==> config.mk <==
export PLATFORM = ihp-sg13g2
export DESIGN_NAME = alu_arbiter
export DESIGN_NICKNAME = d
export VERILOG_FILES = /design/src/rtl/alu_arbiter.sv
export SDC_FILE = /design/constraint.sdc
export NUM_CORES = 1
export LEC_CHECK = 0
export ABC_AREA = 1
export BUFFER_PORTS_ARGS = -buffer_cell sg13g2_buf_1
export CELL_PAD_IN_SITES_DETAIL_PLACEMENT = 2
export CELL_PAD_IN_SITES_GLOBAL_PLACEMENT = 2
export CORE_MARGIN = 18
export CORE_UTILIZATION = 30
export DETAILED_ROUTE_END_ITERATION = 6
export GPL_ROUTABILITY_DRIVEN = 0
export PLACE_DENSITY_LB_ADDON = 0.1
export SETUP_SLACK_MARGIN = 0.15
export SYNTH_ARGS = -nofsm -noshare
export SYNTH_HDL_FRONTEND = slang
export SYNTH_SLANG_ARGS = --single-unit
==> constraint.sdc <==
create_clock -name clk -period 1.57 [get_ports clk]
set_clock_uncertainty 0.15 [all_clocks]
set_input_delay 0.0785 -clock clk [delete_from_list [all_inputs] [get_ports clk]]
set_output_delay 0.0785 -clock clk [all_outputs]
set_load 0.05 [all_outputs]
==> src/rtl/alu_arbiter.sv <==
// Two-requester round-robin front end for a shared multi-cycle ALU, one transaction in flight.
// Optional WAIT watchdog enabled by defining ALU_ARB_TIMEOUT_EN (limit set by TIMEOUT).
module alu_arbiter #(
    parameter int DATA_W  = 8,
    parameter int TIMEOUT = 64
) (
    input  logic                clk,
    input  logic                rst_n,
    input  logic [1:0]          req_valid,
    input  logic [3:0]          req_op,
    input  logic [2*DATA_W-1:0] req_a,
    input  logic [2*DATA_W-1:0] req_b,
    output logic [1:0]          req_ready,
    output logic [1:0]          rsp_valid,
    input  logic [1:0]          rsp_ready,
    output logic [2*DATA_W-1:0] rsp_data,
    output logic                rsp_err,
    output logic                alu_start,
    output logic [1:0]          alu_op,
    output logic [DATA_W-1:0]   alu_a,
    output logic [DATA_W-1:0]   alu_b,
    input  logic                alu_done,
    input  logic [2*DATA_W-1:0] alu_result,
    output logic                alu_abort,
    output logic                busy
);
    // state  | meaning
    // IDLE   | waiting for a request, grant and capture operands
    // ISSUE  | one-cycle alu_start pulse
    // WAIT   | waiting for alu_done (or watchdog expiry)
    // RESP   | rsp_valid to granted requester until its rsp_ready
    localparam logic [1:0] S_IDLE  = 2'd0;
    localparam logic [1:0] S_ISSUE = 2'd1;
    localparam logic [1:0] S_WAIT  = 2'd2;
    localparam logic [1:0] S_RESP  = 2'd3;

    logic [1:0]          state_q, state_d;
    logic                gnt_q, gnt_d;
    logic                rr_q, rr_d;
    logic [1:0]          op_q, op_d;
    logic [DATA_W-1:0]   a_q, a_d;
    logic [DATA_W-1:0]   b_q, b_d;
    logic [2*DATA_W-1:0] data_q, data_d;
    logic                err_q, err_d;

    logic                sel;
    logic                accept;
    logic                to_hit;
    logic                alu_drive;
    logic [1:0]          sel_op;
    logic [DATA_W-1:0]   sel_a;
    logic [DATA_W-1:0]   sel_b;

    // rr_q names the requester that wins when both are asking
    always_comb begin
        sel = rr_q;
        if (req_valid == 2'b01) begin
            sel = 1'b0;
        end else if (req_valid == 2'b10) begin
            sel = 1'b1;
        end
    end

    assign accept = (state_q == S_IDLE) && (req_valid != 2'b00);
    assign sel_op = sel ? req_op[3:2] : req_op[1:0];
    assign sel_a  = sel ? req_a[2*DATA_W-1:DATA_W] : req_a[DATA_W-1:0];
    assign sel_b  = sel ? req_b[2*DATA_W-1:DATA_W] : req_b[DATA_W-1:0];

`ifdef ALU_ARB_TIMEOUT_EN
    localparam int CNT_W = (TIMEOUT > 1) ? $clog2(TIMEOUT) : 1;
    logic [CNT_W-1:0] cnt_q;

    // Loaded in ISSUE so terminal count lands on the TIMEOUT-th WAIT cycle
    always_ff @(posedge clk or negedge rst_n) begin
        if (!rst_n) begin
            cnt_q <= '0;
        end else if (state_q == S_ISSUE) begin
            cnt_q <= CNT_W'(TIMEOUT - 1);
        end else if ((state_q == S_WAIT) && (cnt_q != '0)) begin
            cnt_q <= cnt_q - CNT_W'(1);
        end
    end

    assign to_hit = (state_q == S_WAIT) && !alu_done && (cnt_q == '0);
`else
    // No watchdog: folds to constant 0
    assign to_hit = (TIMEOUT < 0);
`endif

    always_comb begin
        state_d = state_q;
        gnt_d   = gnt_q;
        rr_d    = rr_q;
        op_d    = op_q;
        a_d     = a_q;
        b_d     = b_q;
        data_d  = data_q;
        err_d   = err_q;
        case (state_q)
            S_IDLE: begin
                if (accept) begin
                    gnt_d = sel;
                    op_d  = sel_op;
                    a_d   = sel_a;
                    b_d   = sel_b;
                    if ((sel_op == 2'b11) && (sel_b == '0)) begin
                        data_d  = '1;
                        err_d   = 1'b1;
                        state_d = S_RESP;
                    end else begin
                        state_d = S_ISSUE;
                    end
                end
            end
            S_ISSUE: state_d = S_WAIT;
            S_WAIT: begin
                if (alu_done) begin
                    data_d  = alu_result;
                    err_d   = 1'b0;
                    state_d = S_RESP;
                end else if (to_hit) begin
                    data_d  = '0;
                    err_d   = 1'b1;
                    state_d = S_RESP;
                end
            end
            S_RESP: begin
                if (rsp_ready[gnt_q]) begin
                    rr_d    = ~gnt_q;
                    state_d = S_IDLE;
                end
            end
            default: state_d = S_IDLE;
        endcase
    end

    always_ff @(posedge clk or negedge rst_n) begin
        if (!rst_n) begin
            state_q <= S_IDLE;
            gnt_q   <= 1'b0;
            rr_q    <= 1'b0;
            op_q    <= '0;
            a_q     <= '0;
            b_q     <= '0;
            data_q  <= '0;
            err_q   <= 1'b0;
        end else begin
            state_q <= state_d;
            gnt_q   <= gnt_d;
            rr_q    <= rr_d;
            op_q    <= op_d;
            a_q     <= a_d;
            b_q     <= b_d;
            data_q  <= data_d;
            err_q   <= err_d;
        end
    end

    // req_ready is combinational from req_valid, so reset must mask it explicitly
    assign req_ready = (rst_n && accept) ? (sel ? 2'b10 : 2'b01) : 2'b00;
    assign rsp_valid = (state_q == S_RESP) ? (gnt_q ? 2'b10 : 2'b01) : 2'b00;
    assign rsp_data  = data_q;
    assign rsp_err   = err_q;
    assign alu_drive = (state_q == S_ISSUE) || (state_q == S_WAIT);
    assign alu_start = (state_q == S_ISSUE);
    assign alu_op    = alu_drive ? op_q : '0;
    assign alu_a     = alu_drive ? a_q : '0;
    assign alu_b     = alu_drive ? b_q : '0;
    assign alu_abort = to_hit;
    assign busy      = (state_q != S_IDLE);

endmodule

==> results, run 1 <==
- Summed over all failing endpoints, the final setup total negative slack is 0 ns.
- The area growth from synthesis to layout is 56.5%.
- Detailed routing placed a total of 82 um of wire on Metal4.
- The antenna violation net count after detailed routing is 0.
- The initial utilization of the core area, before any placement, comes to 30.6%.
- The die covers 22,800 um2.
- The number of buffers on the longest clock path is 2.
- The via count of the first global-routing pass is approximately 2,600.
- Of the synthesized area, sequential elements account for 48.0%.
- In this run the cell area of the synthesized design comes to 3980 um2.
- The largest vdd supply drop is ~18,000 uV.
- The number of antenna violations at the first check in global routing came to 0.
- The net count of the finished layout is a little over 500.
- The overall fraction of global-route tracks in use is 6.93%.
- The commonest cells after synthesis are dfrbpq_1, nand2_1, nand2_2.
- The number of top-level pins is approximately 100.
- The share of post-route cells with drive strength above 1 is 27.1%.
- The design draws about 6.3 mW.
- The sequential fraction of design power is between 30% and 40%.
- The analysis attributes to cell leakage a power of 462 nW.
- The final period utilization is 96.4%.
- Counting every sink on the clock net gives 39.
- At the pin with the least slew margin, the transition time is approximately 0.25 ns.
- For this run, the number of Yosys warnings is 1.
- The amount of wire on Metal3 after detailed routing is 4.48 mm.
- The area share of the largest cell type after synthesis is 48.0%.
- The clock transition at the register clock pins on the worst setup and hold paths after CTS is 0.04 ns.
- The region available for standard cell placement spans ~13,000 um2.
- Measured along the y axis, the die boundary spans 151 um.
- Dividing the detail-routed via count by the number of cells gives 5.04.
- The number of max-slew violations in the final report is 0.
- The die width is roughly 150 um.
- In this run the cell area measured after placement is ~5200 um2.
- The critical setup path kind is reg2reg.
- The number of CTS-inserted buffers is 9.
- The root buffer cell chosen for the clock tree is buf_4.
- The number of antenna diodes in the final layout is 0.
- The routed design has 11.3 mm of wire.
- The clock tree from TritonCTS is built.
- The number of placed instances, taps included is between 300 and 400.
- The path class of the lowest-slack min-delay path is in2reg.
- The flip-flop and latch count after synthesis is 39.
- The first TritonRoute pass finished after 4 iterations.
- The count of endpoints failing hold in the final timing report is 0.
- After detailed routing, the average wire length per cell comes to around 25 um.
- For this run the aggregate overflow at the end of global routing stands at 0.
- The most used flip-flop cell after synthesis is dfrbpq_1.
- In this run, the combinational gates consume 57.7% of the power.
- The most common cell in the synthesized netlist is dfrbpq_1.
- For this run, the share of the core covered by cells in the final layout is 47.9%.
- In the synthesized netlist, the number of instances is 268.
- The post-DP HPWL is approximately 8.8 mm.
- After routing the design area is 6230 um2.
- The worst-path cell with the longest stage delay is dfrbpq_2.
- The worst setup path is captured at a register.
- The final instance count without filler cells is 451.
- Static timing analysis puts the maximum clock frequency at between 600 and 700 MHz.
- In this run the worst path has a maximum fanout of 8.
- The tightest hold margin is between 0.003 and 0.004 ns.
- Per report_power, the clock group accounts for 7.0% of the total.
- The synthesized netlist contains 22 unique library cells.
- Port buffering added 99 buffers.
- The cell type with the largest total area after synthesis is dfrbpq_1.
- For this design the ratio of total power to cell area is 1010 nW/um2.
- The clock period minus final worst setup slack is 1.51 ns.
- The first routing iteration left 96 violations.
- The flow ran to the end, and the final reports show no timing, DRC or antenna violations.
- Summed over all nets, the switching power comes to around 2.5 mW.
- The critical path arrival is 1.47 ns.
- The inserted tap cell count is 0.
- The detailed-routing wirelength on Metal2 is 6.79 mm.
- The relative slew slack is between 90% and 100%.
- Across all setup checks in the final design, the least slack found is 0.0567 ns.
- Before CTS, the worst setup slack after placement is 0.00330 ns.
- Traced cell by cell, the critical path runs through nand2_2 -> nand2_2 -> nand2_2 -> buf_8 -> o21ai_1 -> buf_1 -> buf_1 -> buf_1 -> buf_1 -> buf_1 -> buf_1 -> buf_2 -> buf_2 -> mux2_1.
- The floorplan has 30 rows.
- The via count is around 2,300.
- The cell that appears most often on the critical path is buf_1.
- The number of max-fanout violations in the final report was 0.
- The largest single stage delay on the critical path is 0.20 ns.
- After synthesis, the cell types taking the most area are dfrbpq_1, nand2_2, nand2_1.
- Dividing the synthesized area by the synthesized cell count gives 14.8 um2.
- Setup repair after global routing could not meet its margin everywhere.
- At the worst endpoint, the required time is 1.53 ns.
- When the netlist entered floorplanning its net count stood at 327.
- The first global-routing pass estimated 17.4 mm of wire.
- For this run, design rule violations remaining after detail routing come to 0.
- The total internal power is about 3.7 mW.
- The final-report setup violation count is 0.
- Across the run, the number of max-cap violations was 0.
- The proportion of total power due to net switching is 40.5%.
- The number of levels in the clock H-tree is 3.
- The source-to-sink clock delay at the later pin of the worst-skew pair is 0.23 ns.
- Entering global routing, the biggest net connects 9 pins.
- The worst setup path is launched from a register.
## worst paths after layout
kind / start / to / slack [ns] / depth (start not counted)
worst max-delay path: rr_q$_DFFE_PN0P_ / b_q[6]$_DFFE_PN0P_ / 0.06 / 14
worst min-delay path: req_b[9] / b_q[1]$_DFFE_PN0P_ / 0.004 / 4
worst max register to register: rr_q$_DFFE_PN0P_ / b_q[6]$_DFFE_PN0P_ / 0.06 / 14
worst min register to register: rsp_data[14]$_DFFE_PN0P_ / rsp_data[14]$_DFFE_PN0P_ / 0.13 / 2
max in group asynchronous: rst_n / rsp_err$_DFFE_PN0P_ / 0.82 / 3
min in group asynchronous: rst_n / a_q[1]$_DFFE_PN0P_ / 0.06 / 1
## sequential cells by signal, indices dropped and copies added, names as in the netlist
name	cells
a_q	8
b_q	8
gnt_q	1
op_q	2
rr_q	1
rsp_data	16
rsp_err	1
state_q	2
## cell families (layout without fill, tap and decap cells)
kind of cell	after synthesis	after routing	synth area share (%)
flip-flops	39	39	48.0
AO/OA/AOI/OAI	28	28	6.79
AND/OR/NAND/NOR	158	158	36.0
other	1	1	0.182
multiplexers	5	5	2.28
buffers and inverters	37	220	6.71
## power groups by stage
stage	Combinational (mW)	Sequential, mW	Clock, mW
3_5_place_dp	3.41	2.22	0
3_3_place_gp	3.36	2.21	0
5_1_grt	3.91	2.25	0.499
6_report	3.61	2.21	0.441
2_1_floorplan	1.81	2.54	0
4_1_cts	3.60	2.21	0.454
## worst max-delay path: cells and delay by family, from the launching register on
family                 cells  cell delay (ns)
AOI/OAI and AO/OA          1             0.12
buffers and inverters      9             0.65
DFF                        1             0.20
muxes                      1             0.08
and+or+nand+nor            3             0.19
## repair_timing
action | 4_1_cts | 5_1_grt
pin swaps | 10 | 2
setup endpoints to repair | 37 | 29
setup buffers | 14 | 3
gates cloned | 0 | 0
resized for setup | 24 | 12
hold buffers | 39 | 0
hold endpoints to repair | 31 | 0
## layout make-up
| cell class | instances | area (um2) |
|---|---|---|
| Fill cell | 861 | 6780 |
| Timing Repair Buffer | 185 | 2140 |
| Tie cell | 1 | 7.26 |
| Inverter | 25 | 140 |
| Clock buffer | 9 | 131 |
| Sequential cell | 39 | 1910 |
| Clock inverter | 1 | 5.44 |
| Multi-Input combinational cell | 191 | 1890 |
## cells in the final DEF, fill, tap and decap left out, types with 2 or more instances in the layout
cell type / n
a21oi_1: 15
a22oi_1: 9
buf_1: 104
buf_2: 15
buf_4: 12
buf_8: 24
dfrbpq_1: 37
dfrbpq_2: 2
dlygate4sd3_1: 39
inv_1: 24
inv_2: 2
mux2_1: 5
nand2_1: 28
nand2_2: 40
nand2b_1: 20
nand2b_2: 5
nand3_1: 24
nand3b_1: 3
nor2_1: 11
nor2_2: 15
nor2b_1: 4
nor2b_2: 6
o21ai_1: 4
## metal layers
metal,vias to the layer above,track usage (%),part of all wire [%]
Metal1,1244,-,-
Metal2,1012,18.8,60
Metal3,17,9.82,39
Metal4,0,0.183,0.72
Metal5,-,0,0
Power figures use the tool's default switching activity.
==> inputs of run 2 (changes only) <==
--- a/config.mk
+++ b/config.mk
@@ -14,6 +14,7 @@
 export DETAILED_ROUTE_END_ITERATION = 6
 export GPL_ROUTABILITY_DRIVEN = 0
 export PLACE_DENSITY_LB_ADDON = 0.1
+export REMOVE_ABC_BUFFERS = 1
 export SETUP_SLACK_MARGIN = 0.15
 export SYNTH_ARGS = -nofsm -noshare
 export SYNTH_HDL_FRONTEND = slang
==> constraint.sdc (replaced) <==
create_clock -name clk -period 1.5 [get_ports clk]
set_clock_uncertainty 0.15 [all_clocks]
set_input_delay 0.075 -clock clk [delete_from_list [all_inputs] [get_ports clk]]
set_output_delay 0.075 -clock clk [all_outputs]
set_load 0.05 [all_outputs]
==> results, run 2 (synthesis results as in run 1) <==
- The post-detailed-route via-to-cell ratio came to 5.00 (was 5.04).
- The antenna diode instance count came to 0 (unchanged).
- The post-layout net count is 513 (was 511).
- The endpoint type of the worst setup path was a register (unchanged).
- The die area is 22,800 um2 (unchanged).
- The final critical-path setup slack was -0.0149 ns (was 0.0567 ns).
- The final reports fail on setup timing.
- The cell area after layout is 6320 um2 (was 6230 um2).
- The cell count of the worst reg-to-reg path is 13 (was 14).
- The number of CTS-inserted buffers is 9 (unchanged).
- The final-report setup violation count is 8 (was 0).
- The share of post-route cells with drive strength above 1 came to 26.3% (was 27.1%).
- The launching element type of the critical path is a register (unchanged).
- The number of top-level pins is 101 (unchanged).
- The critical setup path kind is reg2reg (unchanged).
- The post-DP HPWL is 8.93 mm (was 8.77 mm).
- The first-iteration detailed-routing DRC count is 84 (was 96).
- The final period utilization is 101% (was 96.4%).
- The critical register-to-register path startpoint is rr_q$_DFFE_PN0P_ (unchanged).
- The first-pass detailed-route iteration total is 4 (unchanged).
- The largest vdd supply drop is 34,000 uV (was 17,600 uV).
- The area growth from synthesis to final layout is 58.9% (was 56.5%).
- The top achievable clock speed is 660 MHz (was 661 MHz).
- The per-cell routed wire length is 25.9 um (was 25.2 um).
- The timing startpoint of the critical path is rr_q$_DFFE_PN0P_ (unchanged).
- The buffer type at the clock tree root is buf_4 (unchanged).
- The highest net fanout along the worst path is 8 (unchanged).
- The die width came to 151 um (unchanged).
- The critical path arrival came to 1.48 ns (was 1.47 ns).
- The first-pass GRT wire length is 18.4 mm (was 17.4 mm).
- The number of rows in the core area is 30 (unchanged).
- The overall routed net length is 11.7 mm (was 11.3 mm).
- The clock transition at the register clock pins on the worst setup and hold paths after CTS is 0.05 ns (was 0.04 ns).
- The final-layout fill cell count came to 856 (was 861).
- The number of levels in the clock H-tree is 3 (unchanged).
- The number of max-slew violations in the final report was 0 (unchanged).
- The slack of the worst reg-to-reg path came to -0.01 ns (was 0.06 ns).
- The sink count of the clock tree is 39 (unchanged).
- The Metal2 layer usage reported by global route came to 19.7% (was 18.8%).
- The overall fraction of global-route tracks in use is 7.39% (was 6.93%).
- The slew of the pin with the lowest slew margin came to 0.230 ns (was 0.248 ns).
- The number of antenna violations at the first check in global routing is 0 (unchanged).
- The source-to-sink clock delay at the later pin of the worst-skew pair is 0.23 ns (about the same).
- The Metal4 routing resource usage after global routing came to 0% (was 0.183%).
- The overflow left after global routing is 0 (unchanged).
- The tightest hold margin is 0.0202 ns (was 0.00374 ns).
- The worst reg2reg path endpoint is rsp_data[4]$_DFFE_PN0P_ (was b_q[6]$_DFFE_PN0P_).
- The maximum number of pins on one net before global-route repair is 9 (unchanged).
- The amount of wire on Metal4 after detailed routing was 93 um (was 82 um).
- The relative slew slack is 90.8% (was 90.1%).
- RSZ-0062 raised after global routing: yes (unchanged).
- The power per standard cell area is 1070 nW/um2 (was 1010 nW/um2).
- The clock period minus final worst setup slack was 1.51 ns (about the same).
- The most frequent standard cell in the layout excluding fill and tap cells is buf_1 (unchanged).
- The number of buffers on the longest clock path is 2 (unchanged).
- The worst setup path endpoint is rsp_data[4]$_DFFE_PN0P_ (was b_q[6]$_DFFE_PN0P_).
- The via count was 2,263 (was 2,273).
- Commonest cells after routing, fill and taps aside: buf_1, nand2_2, dlygate4sd3_1 (unchanged).
- The inserted tap cell count came to 0 (unchanged).
- Outcome: finished, violations left (was finished, final reports clean).
- The leakage power came to 462 nW (about the same).
- The number of remaining DRC errors is 0 (unchanged).
- The number of max-fanout violations in the final report was 0 (unchanged).
- The amount of wire on Metal3 after detailed routing is 4.85 mm (was 4.48 mm).
- The via count of the first global-routing pass is 2,660 (was 2,588).
- The number of flip-flops in the largest register is 16 (unchanged).
- The antenna violation net count after detailed routing was 0 (unchanged).
- The starting density of the core came to 30.6% (unchanged).
- The total of buffers placed on input and output ports is 99 (unchanged).
- The count of endpoints failing hold in the final timing report is 0 (unchanged).
- The detailed-routing wirelength on Metal2 is 6.78 mm (was 6.79 mm).
- The layer carrying the most global-route usage is Metal2 (unchanged).
- The vertical die dimension is 151 um (unchanged).
- The cell area after placement is 5170 um2 (was 5200 um2).
- The Metal3 capacity usage during global routing is 10.9% (was 9.82%).
- The clock tree from TritonCTS is built (unchanged).
- The number of max-cap violations is 0 (unchanged).
- The data required time at the worst endpoint is 1.46 ns (was 1.53 ns).
- The area of the core is 13,000 um2 (unchanged).
- The path class of the lowest-slack min-delay path is in2async (was in2reg).
## run 2: cell types whose count changed in the layout (fill, tap and decap cells not counted), moves of 2 or more
cell,previous run,this run
inv_1,24,22
nor2b_2,6,0
dlygate4sd3_1,39,37
nand2_2,40,51
nor2_1,11,17
nor2_2,15,9
nor2b_1,4,10
buf_1,104,113
nand2_1,28,17
buf_8,24,28
buf_2,15,4
## run 2: per-layer routing
metal	vias up	part of all wire (%)
Metal4	0	0.79
Metal2	993	58
Metal5	-	0
Metal3	16	41
Metal1	1254	-
## run 2: per-stage QoR
step | cells | setup slack (ns) | TNS [ns] | total power [mW] | utilization, %
2_1_floorplan | 256 | -0.668 | -6.50 | 4.38 | -
3_3_place_gp | 387 | 0.00190 | 0 | 5.76 | 39.7
3_5_place_dp | 387 | -0.0901 | -0.607 | 5.83 | 39.7
4_1_cts | 447 | -0.00405 | -0.00745 | 6.70 | 47.9
5_1_grt | 453 | -0.143 | -2.13 | 7.17 | 48.6
6_report | 453 | -0.0149 | -0.0445 | 6.75 | 48.6
## run 2: how the worst min path moves through the flow
stage / slack, ns / cells after the start / from / end
after detailed placement: 0.10 / 3 / req_a[13] / a_q[5]$_DFFE_PN0P_
after global routing: 0.01 / 5 / req_b[15] / b_q[7]$_DFFE_PN0P_
after CTS: 0.008 / 4 / req_b[9] / b_q[1]$_DFFE_PN0P_
after global placement: 0.1 / 3 / req_a[9] / a_q[1]$_DFFE_PN0P_
after floorplan: 0.02 / 0 / rst_n / a_q[0]$_DFFE_PN0P_
final: 0.02 / 1 / rst_n / b_q[5]$_DFFE_PN0P_
## run 2: power by group
| part | internal (mW) | total, mW | switching (mW) |
|---|---|---|---|
| Combinational | 1.66 | 3.94 | 2.28 |
| Clock | 0.222 | 0.474 | 0.252 |
| Sequential | 2.14 | 2.33 | 0.189 |
## run 2: worst max-delay path, cell delays in order, from the launching register on
cell      delay (ns)
dfrbpq_2        0.19
nand2b_2        0.13
nand2_2         0.07
buf_8           0.09
nand2b_2        0.05
nand2_2         0.04
nand2_2         0.06
nor2_2          0.06
nand3_1         0.12
nand2_2         0.11
buf_8           0.10
buf_16          0.07
nand3_1         0.10
nand2_2         0.06
## run 2: timing repair
action,4_1_cts,5_1_grt
endpoints found under the setup margin,38,45
hold buffers,37,0
setup buffers,13,6
gates resized for setup,44,13
pin swaps,11,10
endpoints found under the hold margin,28,0
## run 2: final cells by class
cell class | instances | area (um2) | share of cell area, %
flip-flops and latches | 39 | 1920 | 30.3
tie cells | 1 | 7.26 | 0.115
inverters | 25 | 147 | 2.33
clock buffers | 9 | 131 | 2.07
multi-input cells | 191 | 1890 | 29.9
repair buffers | 187 | 2220 | 35.2
clock inverters | 1 | 5.44 | 0.0862
